`config.mk`:
```
export PLATFORM = asap7
export DESIGN_NAME = dut_vector_sequencer
export DESIGN_NICKNAME = d
export VERILOG_FILES = /design/src/rtl/dut_vector_sequencer.sv
export SDC_FILE = /design/constraint.sdc
export NUM_CORES = 1
export LEC_CHECK = 0
export ABC_AREA = 1
export BUFFER_PORTS_ARGS = -buffer_cell BUFx4_ASAP7_75t_R
export CORE_MARGIN = 0.5
export CORE_UTILIZATION = 40
export CORNER = BC
export CTS_CLUSTER_SIZE = 10
export DETAILED_ROUTE_END_ITERATION = 10
export SLEW_MARGIN = 30
export SYNTH_ARGS = -nofsm -noshare
export SYNTH_HDL_FRONTEND = slang
export SYNTH_SLANG_ARGS = --single-unit
```
`constraint.sdc`:
```
# times in ps, capacitances in fF
create_clock -name clk -period 233 [get_ports clk]
set_input_delay 11.65 -clock clk [delete_from_list [all_inputs] [get_ports clk]]
set_output_delay 11.65 -clock clk [all_outputs]
set_load 0.5 [all_outputs]
```
`src/rtl/dut_vector_sequencer.sv`:
```
// dut_vector_sequencer
// Drives a combinational dut one vector at a time. Each vector arrives on a
// valid/ready stream and is applied to the dut. After SETTLE cycles the dut
// response is captured and optionally compared with an expected value. The
// captured result is returned on a second valid/ready stream, and pass/fail
// counters record the outcome of checked vectors.
//
// Parameters: IN_W (dut input width), OUT_W (dut output width),
//             SETTLE (apply-to-capture cycles, 1..255), CNT_W (counter width)
// Ports:
//   clk, rst                          clock, synchronous active-high reset
//   vec_valid/vec_ready/vec_data/
//   vec_exp/vec_chk                   stimulus stream
//   dut_in / dut_out                  dut stimulus and response
//   res_valid/res_ready/res_data/
//   res_mismatch                      result stream
//   pass_cnt, fail_cnt, cnt_clr       saturating outcome counters and clear
//   busy                              a vector is in flight
//
// state  | meaning
// IDLE   | waiting for a vector; vec_ready high (except first cycle of reset)
// WAIT   | vector applied to dut, counting down the settle interval
// HOLD   | result presented, waiting for the consumer to take it
module dut_vector_sequencer #(
  parameter int IN_W   = 50,
  parameter int OUT_W  = 30,
  parameter int SETTLE = 1,
  parameter int CNT_W  = 16
) (
  input  logic             clk,
  input  logic             rst,
  input  logic             vec_valid,
  output logic             vec_ready,
  input  logic [IN_W-1:0]  vec_data,
  input  logic [OUT_W-1:0] vec_exp,
  input  logic             vec_chk,
  output logic [IN_W-1:0]  dut_in,
  input  logic [OUT_W-1:0] dut_out,
  output logic             res_valid,
  input  logic             res_ready,
  output logic [OUT_W-1:0] res_data,
  output logic             res_mismatch,
  output logic [CNT_W-1:0] pass_cnt,
  output logic [CNT_W-1:0] fail_cnt,
  input  logic             cnt_clr,
  output logic             busy
);

  typedef enum logic [1:0] {S_IDLE, S_WAIT, S_HOLD} state_t;

  localparam logic [7:0]       SETTLE_M1 = 8'(SETTLE - 1);
  localparam logic [CNT_W-1:0] CNT_MAX   = {CNT_W{1'b1}};

  state_t           state_q, state_d;
  logic [7:0]       settle_q, settle_d;
  logic [IN_W-1:0]  dut_in_q, dut_in_d;
  logic [OUT_W-1:0] exp_q, exp_d;
  logic             chk_q, chk_d;
  logic [OUT_W-1:0] res_data_q, res_data_d;
  logic             res_mis_q, res_mis_d;
  logic             res_valid_q, res_valid_d;
  logic [CNT_W-1:0] pass_q, pass_d;
  logic [CNT_W-1:0] fail_q, fail_d;
  // Registered so vec_ready stays low through reset yet has no
  // combinational path from any input.
  logic             vec_ready_q;

  always_comb begin
    state_d     = state_q;
    settle_d    = settle_q;
    dut_in_d    = dut_in_q;
    exp_d       = exp_q;
    chk_d       = chk_q;
    res_data_d  = res_data_q;
    res_mis_d   = res_mis_q;
    res_valid_d = res_valid_q;
    pass_d      = pass_q;
    fail_d      = fail_q;

    case (state_q)
      S_IDLE: begin
        if (vec_valid && vec_ready_q) begin
          dut_in_d = vec_data;
          exp_d    = vec_exp;
          chk_d    = vec_chk;
          settle_d = SETTLE_M1;
          state_d  = S_WAIT;
        end
      end
      S_WAIT: begin
        if (settle_q != 8'd0) begin
          settle_d = settle_q - 8'd1;
        end else begin
          res_data_d  = dut_out;
          res_mis_d   = chk_q && (dut_out != exp_q);
          res_valid_d = 1'b1;
          state_d     = S_HOLD;
          if (chk_q) begin
            if (dut_out == exp_q) begin
              if (pass_q != CNT_MAX) pass_d = pass_q + 1'b1;
            end else begin
              if (fail_q != CNT_MAX) fail_d = fail_q + 1'b1;
            end
          end
        end
      end
      S_HOLD: begin
        if (res_ready) begin
          res_valid_d = 1'b0;
          state_d     = S_IDLE;
        end
      end
      default: state_d = S_IDLE;
    endcase

    // Clear takes priority over a same-cycle increment.
    if (cnt_clr) begin
      pass_d = '0;
      fail_d = '0;
    end
  end

  always_ff @(posedge clk) begin
    if (rst) begin
      state_q     <= S_IDLE;
      settle_q    <= 8'd0;
      dut_in_q    <= '0;
      exp_q       <= '0;
      chk_q       <= 1'b0;
      res_data_q  <= '0;
      res_mis_q   <= 1'b0;
      res_valid_q <= 1'b0;
      pass_q      <= '0;
      fail_q      <= '0;
      vec_ready_q <= 1'b0;
    end else begin
      state_q     <= state_d;
      settle_q    <= settle_d;
      dut_in_q    <= dut_in_d;
      exp_q       <= exp_d;
      chk_q       <= chk_d;
      res_data_q  <= res_data_d;
      res_mis_q   <= res_mis_d;
      res_valid_q <= res_valid_d;
      pass_q      <= pass_d;
      fail_q      <= fail_d;
      vec_ready_q <= (state_d == S_IDLE);
    end
  end

  assign vec_ready    = vec_ready_q;
  assign busy         = (state_q != S_IDLE);
  assign dut_in       = dut_in_q;
  assign res_valid    = res_valid_q;
  assign res_data     = res_data_q;
  assign res_mismatch = res_mis_q;
  assign pass_cnt     = pass_q;
  assign fail_cnt     = fail_q;

endmodule

```
## Yosys cells after proc, flatten, opt, wreduce, memory -nomap -nowiden

Cells that the tools add are included.

| word-level totals | value |
|---|---|
| output and inout port bits | 116 |
| register bits after elaboration | 156 |
| input port bits | 116 |
| logic and storage cells | 51 |

| cells by class | value |
|---|---|
| muxes and demuxes | 10 |
| equality and inequality tests | 10 |
| bitwise gates (word level) | 2 |
| reductions and logical operators | 15 |
| $add $sub $neg | 3 |

Operator list:

| cell | number |
|---|---|
| adder 16 x 1 -> 16 bit (second input constant) | 2 |
| inequality test 16 bit (second input constant) | 2 |
| equality test 30 bit | 1 |
| inequality test 30 bit | 1 |
| 2-to-1 mux 8 bit | 2 |
| case mux 8 bit (2 select lines) | 1 |
| AND reduction 5 bit | 2 |
| inequality test 2 bit (second input constant) | 4 |
| nonzero test 8 bit | 1 |
| subtractor 8 x 1 -> 8 bit (second input constant) | 1 |
| 2-to-1 mux 2 bit | 3 |
| case mux 2 bit (3 select lines) | 1 |
| AND reduction 3 bit | 2 |
| nonzero test 2 bit | 3 |
| logical NOT 2 bit | 2 |
| AND reduction 2 bit | 2 |
| equality test 2 x 1 -> 1 bit (second input constant) | 1 |
| equality test 2 bit (second input constant) | 1 |
| logical AND 1 bit | 2 |
| 2-to-1 mux 1 bit | 2 |
| NOT 1 bit | 2 |
| case mux 1 bit (2 select lines) | 1 |
| OR reduction 2 bit | 1 |

## Longest topological paths before layout

Gate-level depths: netlist of the first run.

| depth | value |
|---|---|
| word-level depth | 4 |
| depth in mapped cells | 11 |
| gate-level depth less buffers | 9 |

## Least setup slack after synthesis of the first run

No wires, ideal clock.

| path | value |
|---|---|
| path kind | register -> register |
| from | register pass_q[0] (netlist: pass_cnt[0]) |
| to | register pass_q[10] (netlist: pass_cnt[10]) |
| path buffers | 1 |
| setup slack | 14.9 ps |
| cell stages (with the launch flop) | 10 |
| data arrival time | 204.2 ps |
| path through | DFFHQNx1 -> NOR2x1 -> NAND2x2 -> NOR3x2 -> NAND2x1 -> NOR2x1 -> NOR3x2 -> BUFx4f -> NAND3x1 -> AOI21x1 |

| between the ends | value |
|---|---|
| cells in the longest elaborated chain, start to end | 2 |
| elaborated cells on any way between the ends | 3 |
| classes of those cells | add/sub: 1; eq/ne: 1; reduce/logical: 1 |

Ends and longest elaborated chain:

| element | line | source |
|---|---|---|
| from (decl) | 62 | `logic [CNT_W-1:0] pass_q, pass_d;` |
| from (signal assigned) | 145 | `pass_q <= pass_d;` |
| parallel branches: the longest is 2 deep, another holds adder 16 x 1 -> 16 bit | - |  |

Parallel ways; which one is timed is not known.
A chain may end at the register's enable or synchronous reset.

## Worst setup path in the final report of the first run

| path | value |
|---|---|
| from | register exp_q[16] |
| to | register pass_q[8] (netlist: pass_cnt[8]) |

| between the ends | value |
|---|---|
| cells in the longest elaborated chain, start to end | 2 |

Ends and longest elaborated chain:

| element | line | source |
|---|---|---|
| from (decl) | 57 | `logic [OUT_W-1:0] exp_q, exp_d;` |
| from (signal assigned) | 140 | `exp_q <= exp_d;` |
| equality test 30 bit | 99 | `if (dut_out == exp_q) begin` |
| AND reduction 5 bit (no source line) | - |  |

No other way between the ends.

==> results of run 1 <==
## worst max-delay path: stages (launching register included)
cell and delay [ps]:
DFFHQNx1 43, XNOR2x2 24, NOR2x1 10, NAND2x1 14, NOR2x1 12, NAND2x1 23
NOR2x1 25, NAND2x2 12, BUFx6f 21, OAI21x1 10, AOI21x1 9
## power groups by stage
| stage | combinational [mW] | clock, mW | sequential (mW) |
|---|---|---|---|
| 5_1_grt | 0.717 | 1.07 | 1.15 |
| 4_1_cts | 0.643 | 1.04 | 1.14 |
| 6_report | 0.688 | 1.02 | 1.14 |
| 2_1_floorplan | 0.349 | 0 | 1.17 |
| 3_3_place_gp | 0.536 | 0 | 1.18 |
| 3_5_place_dp | 0.536 | 0 | 1.18 |
## metrics by stage
step           cells  hold slack, ps
2_1_floorplan    855            7.99
3_3_place_gp    1195            30.5
3_5_place_dp    1195            30.5
4_1_cts         1472           -30.7
5_1_grt         1569           0.204
6_report        1569            2.37
## sequential cells by signal (all words and copies together), names as in the netlist
| signal | flops |
|---|---|
| vec_ready | 1 |
| state_q | 2 |
| dut_in | 50 |
| exp_q | 30 |
| chk_q | 1 |
| pass_cnt | 16 |
| res_valid | 1 |
| res_data | 30 |
| res_mismatch | 1 |
| fail_cnt | 16 |
| settle_q | 8 |
## layer usage
layer  up-vias  part of all wire
M7           -                 0
M6           0                 0
M5           0             0.041
M4         159             0.063
M3         463              0.50
M2        5001              0.40
M1        3920                 -
## placed cells by master (no fill, tap or decap), types with 27 or more instances in the layout
cell type	Yosys	routed
BUFx4	0	232
OAI21x1	35	35
XOR2x2	27	27
BUFx2	39	343
OA211x2	31	31
AOI21x1	35	35
NAND3x1	35	35
NOR2x1	48	48
DFFHQNx1	156	156
OA21x2	169	169
NAND2x1	58	58
INVx1	128	126
## cells by family (layout without fill, tap and decap cells)
kind of cell	Yosys count	count (layout)	share of synthesized area
flops	156	156	0.398
buf+inv	186	776	0.0885
xor+xnor	52	52	0.0729
compound gates	284	284	0.270
simple gates	177	177	0.171
## cell type report
| class | instances | area [um^2] | area share |
|---|---|---|---|
| Multi-Input combinational cell | 513 | 58.7 | 0.340 |
| Timing Repair Buffer | 606 | 52.0 | 0.301 |
| Sequential cell | 156 | 45.5 | 0.263 |
| Inverter | 139 | 6.34 | 0.0367 |
| Clock buffer | 19 | 4.04 | 0.0234 |
| Tap cell | 124 | 3.62 | 0.0209 |
| Clock inverter | 12 | 2.48 | 0.0144 |
## path summary, 6_finish.rpt
check	start	end	slack, ps
hold / removal	vec_data[5]	dut_in[5]$_SDFFE_PP0P_	2
setup / recovery	exp_q[16]$_SDFFE_PP0P_	pass_cnt[8]$_SDFFE_PP0P_	9
hold reg to reg	settle_q[5]$_SDFFE_PP0P_	settle_q[5]$_SDFFE_PP0P_	37
setup reg to reg	exp_q[16]$_SDFFE_PP0P_	pass_cnt[8]$_SDFFE_PP0P_	9
==> key figures, run 1 <==
Run status
  – Outcome: finished clean

CTS
  – CTS sink count: approximately 160
  – Hold bufs inserted after CTS: between 200 and 250
  – CTS max path bufs: 2
  – Total CTS buffers: 17
  – Post_cts resized: 0
  – Clock Latency Late Sink: 64 ps
  – Setup Buffers After CTS: 0
  – CTS H-Tree Depth: 4
  – Root Driver: BUFx4
  – CTS tree: done
  – Clock slew at reported path FFs: 17 ps

Pwr
  – Clock share of power: 0.358
  – Power Density: 16,500 nW/um^2
  – Pwr Total: roughly 2.9 mW
  – LEAKAGE: between 100 and 150 nW
  – Net Sw Power: 0.770 mW
  – Worst VDD drop: approximately 6.2 mV
  – Net Sw Frac: 0.270
  – Comb power frac: 0.241
  – Int Power: between 2 and 2.5 mW
  – Flop pwr share: 0.401

Global route
  – GRT Overall Usage: 0.0982
  – GR Util M4: 0.0320
  – Vias in the first global route: approximately 9,200
  – Global route total overflow: 0
  – Grt M3 use: 0.201
  – Pin count of the biggest net entering global routing: 80
  – Most Crowded Layer GR: M2
  – M2 Use GR: 0.215
  – First-pass GRT wire length: a little over 4 mm

STA
  – PnR worst setup slack: roughly 8.9 ps
  – RSZ-0062 raised after global routing: false
  – Clock skew: between 5 and 6 ps
  – Max frequency: ~4.5 GHz
  – Fin crit share: 0.962
  – Slew HR: 0.385
  – Final Critical Period: between 200 and 250 ps
  – Setup_tns: 0 ps
  – Pins over their slew limit: 0
  – Final Setup Violations: 0
  – Slew @ Worst Pin: around 200 ps
  – Final Hold Violating Endpoints: 0

Drt
  – M3 wire length: approximately 1.3 mm
  – Antenna Nets Post-Route: 0
  – # DRC: 0
  – Wl on M2: between 1 and 1.5 mm
  – Routed vias: 9,543
  – Routed wire length: between 2 and 3 mm
  – WL/cell: between 1.5 and 2 um
  – First-pass detailed-route iteration total: 4
  – Via/cell ratio: 6.08
  – DR WL M4: around 160 um
  – Initial DRC Count: approximately 130

Min path
  – Tightest Hold Check Type: primary input to register
  – Hold Path Depth: 5

Die
  – Die area: 321 um^2
  – Die height: 17.9 um
  – Starting Density: 0.405
  – IO Count: between 200 and 250
  – Cell Rows: just over 60
  – Die X: between 15 and 20 um
  – Core Area: between 200 and 300 um^2

Finish
  – Final net count: 1,549
  – Share of cells above drive strength 1: 0.641
  – Post-layout util: 0.612
  – Area growth, synth to finish: 51.0%
  – Design area: 173 um^2
  – Number of fill cells in the layout: 1,477
  – Antenna fix cells: 0

Synth
  – Avg Cell Area, Syn: ~0.13 um^2
  – Yosys warnings: 1
  – Synth Instances: about 860
  – Synth Net Count: around 970
  – Post-synth cell types: 34
  – Seq/Total Area, Yosys: 0.398
  – Synth top area cells: DFFHQNx1 (40%), OA21x2 (15%), NAND3x1 (4.9%), INVx1 (4.9%), NAND2x1 (4.4%)
  – Most frequent cell after synthesis: OA21x2
  – Yosys top cell area share: 0.398
  – Synth area leader: DFFHQNx1
  – Synthesized flop and latch total: approximately 160
  – Async SR Flop Fraction: 0
  – Commonest cells post-synth: OA21x2 (169), DFFHQNx1 (156), INVx1 (128)
  – Main flop type after synthesis: DFFHQNx1
  – Synthesized cell area: ~110 um^2

Worst setup path
  – Worst R2R Path Depth: 10
  – Worst setup SP type: register
  – CP Data Required Time: roughly 280 ps
  – Max FO, Critical Path: 15
  – Crit Path Category: register to register
  – Crit end category: register
  – Critical path data arrival time: around 270 ps

Place
  – DP HPWL: 1.72 mm
  – Port bufs: roughly 230
  – Gpl congestion: roughly 0.53
  – Area after DPL: roughly 140 um^2
  – Post-Place Setup Slack: between 10 and 15 ps

Flow run
  – Max Cap Viol: 0
No activity file was read; power rests on OpenSTA's default activity.
==> run 2, diff against run 1 <==
--- a/config.mk
+++ b/config.mk
@@ -7,11 +7,13 @@
 export LEC_CHECK = 0
 export ABC_AREA = 1
 export BUFFER_PORTS_ARGS = -buffer_cell BUFx4_ASAP7_75t_R
+export CORE_ASPECT_RATIO = 0.5
 export CORE_MARGIN = 0.5
 export CORE_UTILIZATION = 40
 export CORNER = BC
 export CTS_CLUSTER_SIZE = 10
 export DETAILED_ROUTE_END_ITERATION = 10
+export RECOVER_POWER = 25
 export SLEW_MARGIN = 30
 export SYNTH_ARGS = -nofsm -noshare
 export SYNTH_HDL_FRONTEND = slang
==> run 2 against run 1 <==
  * Non-clock buffer count fell by 16
  * Global-route usage rose by 0.17 points
  * Worst setup slack got worse by 0.46 ps
  * Die area rose by 0.65%
  * Combinational power fell by 2%
  * Clock power rose by 31%
  * Count of clock-buffer cells in the layout rose by 9
  * Critical path type unchanged
  * Highest routed layer unchanged
==> key figures, run 2 (synthesis results as in run 1) <==
Global route
  – Pin count of the biggest net entering global routing: 61 (-24%)
  – Vias in the first global route: 9,184 (-0.68%)
  – Global route total overflow: 0 (unchanged)
  – GRT Overall Usage: 0.0999 (+0.00171)
  – First-pass GRT wire length: 4.16 mm (+0.87%)

Die
  – Core Area: 284 um^2 (+0.54%)
  – Die area: 323 um^2 (+0.65%)
  – Die X: 24.9 um (+39%)
  – Die height: 13.0 um (-28%)
  – Cell Rows: 44 (-29%)
  – Starting Density: 0.403 (-0.00217)
  – IO Count: 232 (unchanged)

STA
  – Final Hold Violating Endpoints: 0 (unchanged)
  – Max frequency: 4.45 GHz (-0.20%)
  – Clock skew: 7.64 ps (+2.41 ps)
  – Setup_tns: 0 ps (unchanged)
  – RSZ-0062 raised after global routing: false
  – Slew HR: 0.655 (+0.270)
  – Final Setup Violations: 0 (unchanged)
  – Slew @ Worst Pin: 111 ps (-86.4 ps)
  – WHS: 1.15 ps (-1.21 ps)
  – Fin crit share: 0.964 (+0.00196)
  – Final Critical Period: 225 ps (+0.458 ps)
  – Pins over their slew limit: 0 (unchanged)

Worst setup path
  – Max FO, Critical Path: 15 (unchanged)
  – Most frequent CP cell: NOR2x1
  – Crit path max-delay family: simple AND/OR/NAND/NOR gates
  – CP cell instances: XNOR2x2, NOR2x1, NAND2x1, NOR2x1, NAND2x1, NOR2x1, NAND2x2, BUFx6f, OAI21x1, AOI21x1
  – CP Data Required Time: 277 ps (-5 ps)
  – Crit path largest cell delay: 41 ps (-2 ps)
  – Critical path data arrival time: 269 ps (-4 ps)
  – Worst path buffer plus inverter count: 1 (unchanged)
  – Crit end category: register
  – Worst setup SP type: register
  – Crit Path Category: register to register
  – Critical Path Slowest Stage Cell: DFFHQNx1

Pwr
  – Clock share of power: 0.424 (+0.066)
  – Worst VDD drop: 7.19 mV (+15%)
  – Net Sw Frac: 0.230 (-0.0398)
  – Int Power: 2.44 mW (+17%)
  – Flop pwr share: 0.363 (-0.038)
  – Net Sw Power: 0.729 mW (-5.3%)
  – Power Density: 18,500 nW/um^2 (+12%)
  – Comb power frac: 0.213 (-0.028)
  – LEAKAGE: 118 nW (+1.0%)

CTS
  – CTS H-Tree Depth: 4 (unchanged)
  – Setup Buffers After CTS: 0 (unchanged)
  – CTS max path bufs: 2 (unchanged)
  – CTS sink count: 156 (unchanged)
  – Root Driver: BUFx8
  – Clock slew at reported path FFs: 12 ps (-5 ps)
  – Total CTS buffers: 17 (unchanged)
  – Clock Latency Late Sink: 62 ps (-2 ps)
  – CTS tree: done

Finish
  – Final net count: 1,533 (-1.0%)
  – Area growth, synth to finish: 49.8%
  – Antenna fix cells: 0 (unchanged)
  – Most frequent cells in the layout: BUFx2 (329), BUFx4 (231), OA21x2 (169)
  – Share of cells above drive strength 1: 0.637 (-0.00428)
  – Commonest non-fill, non-tap cell in the layout: BUFx2
  – Max FFs per register: 50 (unchanged)

Drt
  – First-pass detailed-route iteration total: 4 (unchanged)
  – Initial DRC Count: 108 (-18%)
  – WL/cell: 1.74 um (+5.6%)
  – # DRC: 0 (unchanged)
  – Routed vias: 9,482 (-0.64%)
  – Antenna Nets Post-Route: 0 (unchanged)
  – Via/cell ratio: 6.25 (+2.8%)
  – Routed wire length: 2.64 mm (+2.0%)

Flow run
  – Max Cap Viol: 0 (unchanged)

Min path
  – Tightest Hold Check Type: primary input to register

Place
  – Port bufs: 231 (unchanged)
  – Gpl congestion: 0.563 (+7.1%)
  – DP HPWL: 1.76 mm (+2.5%)

Run status
  – Outcome: finished clean
run 2: cell count changes in the layout (fill, tap and decap cells not counted), moves of 3 or more:
cell / change
BUFx10: -16
BUFx12: +4
BUFx4f: +3
BUFx3: +3
INVx6: -4
BUFx2: -14
BUFx6f: -3
BUFx16f: +16
CKINVDCx5p33: -3
run 2: per-stage QoR:
stage | setup slack [ps] | instances | util | total power [mW] | area, um^2
final | 8.44 | 1516 | 0.604 | 3.17 | 171
after CTS | 6.37 | 1429 | 0.582 | 3.15 | 165
after detailed placement | 17.3 | 1159 | 0.493 | 1.71 | 140
after global routing | 1.11 | 1516 | 0.604 | 3.25 | 171
after global placement | 19.9 | 1159 | 0.493 | 1.71 | 140
after floorplan | 14.9 | 855 | - | 1.52 | 114
run 2: cell type report:
class                      count  area [um^2]
clock inverter                 2        0.146
fill                        1455          112
inverter                     139         6.34
tap                           88         2.57
clock buffer                  28         7.41
multi-input combinational    513         58.7
timing repair buffer         590         50.6
sequential                   156         45.5
run 2: worst reg2reg max path: cells and delay by family (launching register included):
kind / cells / stage delay (ps)
compound gates: 2 / 23
buf+inv: 1 / 20
flops: 1 / 41
xor+xnor: 1 / 24
simple gates: 6 / 98
run 2: timing repair:
action | in CTS | in global routing
setup endpoints to repair | 0 | 1
resized for setup | 0 | 0
endpoints found under the hold margin | 116 | 34
hold buffers | 240 | 87
run 2: path summary, 6_finish.rpt:
path                            startpoint                        to  slack (ps)  cells past startpoint
setup reg to reg    exp_q[17]$_SDFFE_PP0P_  pass_cnt[5]$_SDFFE_PP0P_           8                     10
hold reg to reg   settle_q[5]$_SDFFE_PP0P_  settle_q[5]$_SDFFE_PP0P_          37                      1
setup / recovery    exp_q[17]$_SDFFE_PP0P_  pass_cnt[5]$_SDFFE_PP0P_           8                     10
hold / removal                 vec_exp[28]    exp_q[28]$_SDFFE_PP0P_           1                      4
run 2: routing by layer:
| metal | track usage | up-vias | wire length (um) |
|---|---|---|---|
| M6 | 0 | 0 | 0 |
| M4 | 0.0288 | 226 | 140 |
| M3 | 0.205 | 420 | 1320 |
| M7 | 0 | - | 0 |
| M1 | - | 3887 | - |
| M5 | 0.0435 | 0 | 166 |
| M2 | 0.208 | 4949 | 1020 |
run 2: power groups by stage:
stage	clock, mW	sequential [mW]	combinational, mW
floorplan	0	1.17	0.349
global placement	0	1.18	0.531
detailed placement	0	1.18	0.532
CTS	1.36	1.15	0.637
global route	1.39	1.15	0.704
finish	1.34	1.15	0.676
==> run 3, diff against run 2 <==
--- a/config.mk
+++ b/config.mk
@@ -6,13 +6,13 @@
 export NUM_CORES = 1
 export LEC_CHECK = 0
 export ABC_AREA = 1
-export BUFFER_PORTS_ARGS = -buffer_cell BUFx4_ASAP7_75t_R
 export CORE_ASPECT_RATIO = 0.5
 export CORE_MARGIN = 0.5
 export CORE_UTILIZATION = 40
 export CORNER = BC
 export CTS_CLUSTER_SIZE = 10
 export DETAILED_ROUTE_END_ITERATION = 10
+export DONT_BUFFER_PORTS = 1
 export RECOVER_POWER = 25
 export SLEW_MARGIN = 30
 export SYNTH_ARGS = -nofsm -noshare
==> run 3 against run 2 <==
  * Largest cell class unchanged
  * Register-to-register slack got worse by 10 ps
  * Hold slack worse by 20 ps
  * Maximum frequency down 4.4%
  * Global-route usage decreased by 0.84 points
  * Worst setup slack worse by 10 ps
  * The flow now finishes with violations (hold timing, setup timing)
  * First-iteration DRC count rose by 19%
  * Combinational power down 15%
  * Non-clock buffer count is 144 lower
  * Clock skew increased by 0.12 ps
==> key figures, run 3 (synthesis results as in run 1) <==
Run status
  – Outcome: finished, violations left
  – Failing checks: hold timing, setup timing

CTS
  – CTS max path bufs: 2 (unchanged)
  – CTS sink count: 156 (unchanged)
  – Clock slew at reported path FFs: 10 ps (-2 ps)
  – Total CTS buffers: 17 (unchanged)
  – Root Driver: BUFx8
  – Clock Latency Late Sink: 62 ps (about the same)
  – CTS H-Tree Depth: 4 (unchanged)
  – CTS tree: done

Die
  – Cell Rows: 44 (unchanged)
  – Starting Density: 0.403 (unchanged)
  – Core Area: 284 um^2 (unchanged)
  – Die area: 323 um^2 (unchanged)
  – Die X: 24.9 um (unchanged)
  – IO Count: 232 (unchanged)
  – Die height: 13.0 um (unchanged)

Finish
  – Final net count: 1,389 (-9.4%)
  – Commonest non-fill, non-tap cell in the layout: BUFx2
  – Max FFs per register: 50 (unchanged)
  – Antenna fix cells: 0 (unchanged)
  – Fin cells: 1,372 (-9.5%)
  – Area growth, synth to finish: 35.1%
  – Most frequent cells in the layout: BUFx2 (423), OA21x2 (169), DFFHQNx1 (156)
  – Share of cells above drive strength 1: 0.597 (-0.0392)
  – Post-layout util: 0.545 (-0.0593)

Min path
  – Hold path startpoint: vec_data[29]
  – Hold Path Depth: 3 (-1)
  – WHS Endpoint: dut_in[29]$_SDFFE_PP0P_
  – Tightest Hold Check Type: primary input to register

Worst setup path
  – Worst R2R Path Depth: 9 (-1)
  – Crit end category: register
  – Reg2reg end: res_data[19]$_SDFFE_PP0P_
  – Max FO, Critical Path: 33 (+18)
  – Crit Path Category: register to register
  – Worst r2r src: settle_q[4]$_SDFFE_PP0P_
  – Worst setup SP type: register
  – CP Data Required Time: 283 ps (+5 ps)
  – Critical path data arrival time: 285 ps (+16 ps)
  – R2R Setup Slk: -2 ps (-10 ps)

Drt
  – Routed wire length: 2.72 mm (+2.9%)
  – WL/cell: 1.98 um (+14%)
  – Antenna Nets Post-Route: 0 (unchanged)
  – Via/cell ratio: 6.62 (+5.8%)
  – Initial DRC Count: 129 (+19%)
  – First-pass detailed-route iteration total: 4 (unchanged)
  – # DRC: 0 (unchanged)
  – Routed vias: 9,081 (-4.2%)

Global route
  – Pin count of the biggest net entering global routing: 52 (-15%)
  – GRT Overall Usage: 0.0914 (-0.00844)
  – First-pass GRT wire length: 3.71 mm (-11%)
  – Global route total overflow: 0 (unchanged)
  – Vias in the first global route: 7,780 (-15%)

Place
  – Placed cells: 921 (-21%)
  – Port bufs: 0 (-100%)
  – DP HPWL: 1.61 mm (-8.3%)
  – Gpl congestion: 0.570 (+1.2%)

Pwr
  – Worst VDD drop: 9.61 mV (+34%)
  – Power Density: 20,200 nW/um^2 (+9.3%)
  – LEAKAGE: 103 nW (-13%)

STA
  – Final Setup Violations: 2 (+2)
  – Max frequency: 4.26 GHz (-4.4%)
  – Final Critical Period: 235 ps (+10.3 ps)
  – Final Hold Violating Endpoints: 31 (+31)
  – PnR worst setup slack: -1.87 ps (-10.3 ps)
  – WHS: -18.6 ps (-19.8 ps)
  – Slew HR: 0.639 (-0.0154)
  – Pins over their slew limit: 0 (unchanged)
  – Slew @ Worst Pin: 115 ps (+4.92 ps)
  – RSZ-0062 raised after global routing: false
  – Clock skew: 7.76 ps (+0.124 ps)
  – Fin crit share: 1.01 (+0.0443)

Flow run
  – Max Cap Viol: 0 (unchanged)
==> run 3: layer usage <==
metal / GRT usage / wire, um
M7: 0 / 0
M6: 0 / 0
M5: 0.0437 / 197
M4: 0.0391 / 190
M3: 0.176 / 1360
M2: 0.190 / 970
==> run 3: how the worst max path moves through the flow <==
stage	slack [ps]	start	end	cells after the start
global route	1	settle_q[4]$_SDFFE_PP0P_	state_q[1]$_SDFF_PP0_	10
finish	-2	settle_q[4]$_SDFFE_PP0P_	res_data[19]$_SDFFE_PP0P_	9
CTS	8	exp_q[10]$_SDFFE_PP0P_	pass_cnt[8]$_SDFFE_PP0P_	10
floorplan	15	pass_cnt[0]$_SDFFE_PP0P_	pass_cnt[10]$_SDFFE_PP0P_	9
global placement	18	exp_q[1]$_SDFFE_PP0P_	fail_cnt[0]$_SDFFE_PP0P_	9
detailed placement	16	exp_q[16]$_SDFFE_PP0P_	pass_cnt[8]$_SDFFE_PP0P_	10
==> run 3: worst max-delay path, cell delays in order (launching register included) <==
cell      delay, ps
DFFHQNx1         46
AND2x2           22
AND3x4           23
NAND3x2          16
NOR2x2           16
INVx4            10
BUFx6f           21
OA21x2           25
BUFx2            12
BUFx2            12
==> run 3: power by group <==
group	switching [mW]	internal (mW)	total (mW)	leakage [nW]
Clock	0.473	0.928	1.40	7.80
Sequential	0.0319	1.12	1.15	25.5
Combinational	0.243	0.329	0.572	69.7
==> run 3: area by class of cell <==
class | instances | area (um^2)
Tap cell | 88 | 2.57
Sequential cell | 156 | 45.5
Clock buffer | 26 | 7.46
Clock inverter | 4 | 0.423
Timing Repair Buffer | 446 | 33.3
Multi-Input combinational cell | 513 | 58.9
Fill cell | 1261 | 129
Inverter | 139 | 6.34
==> run 3: timing repair <==
item                                   4_1_cts  5_1_grt
setup buffers                                0        0
hold buffers                               191      230
resized for setup                            0        2
setup endpoints to repair                    0       12
endpoints found under the hold margin      116      115
==> run 3: stage by stage <==
step	setup slack [ps]	power, mW	area, um^2	TNS (ps)
after global routing	1.29	3.19	154	0
after floorplan	14.9	1.52	114	0
after global placement	18.0	1.55	116	0
after detailed placement	16.5	1.55	116	0
after CTS	8.14	3.03	138	0
final	-1.87	3.12	154	-2.29
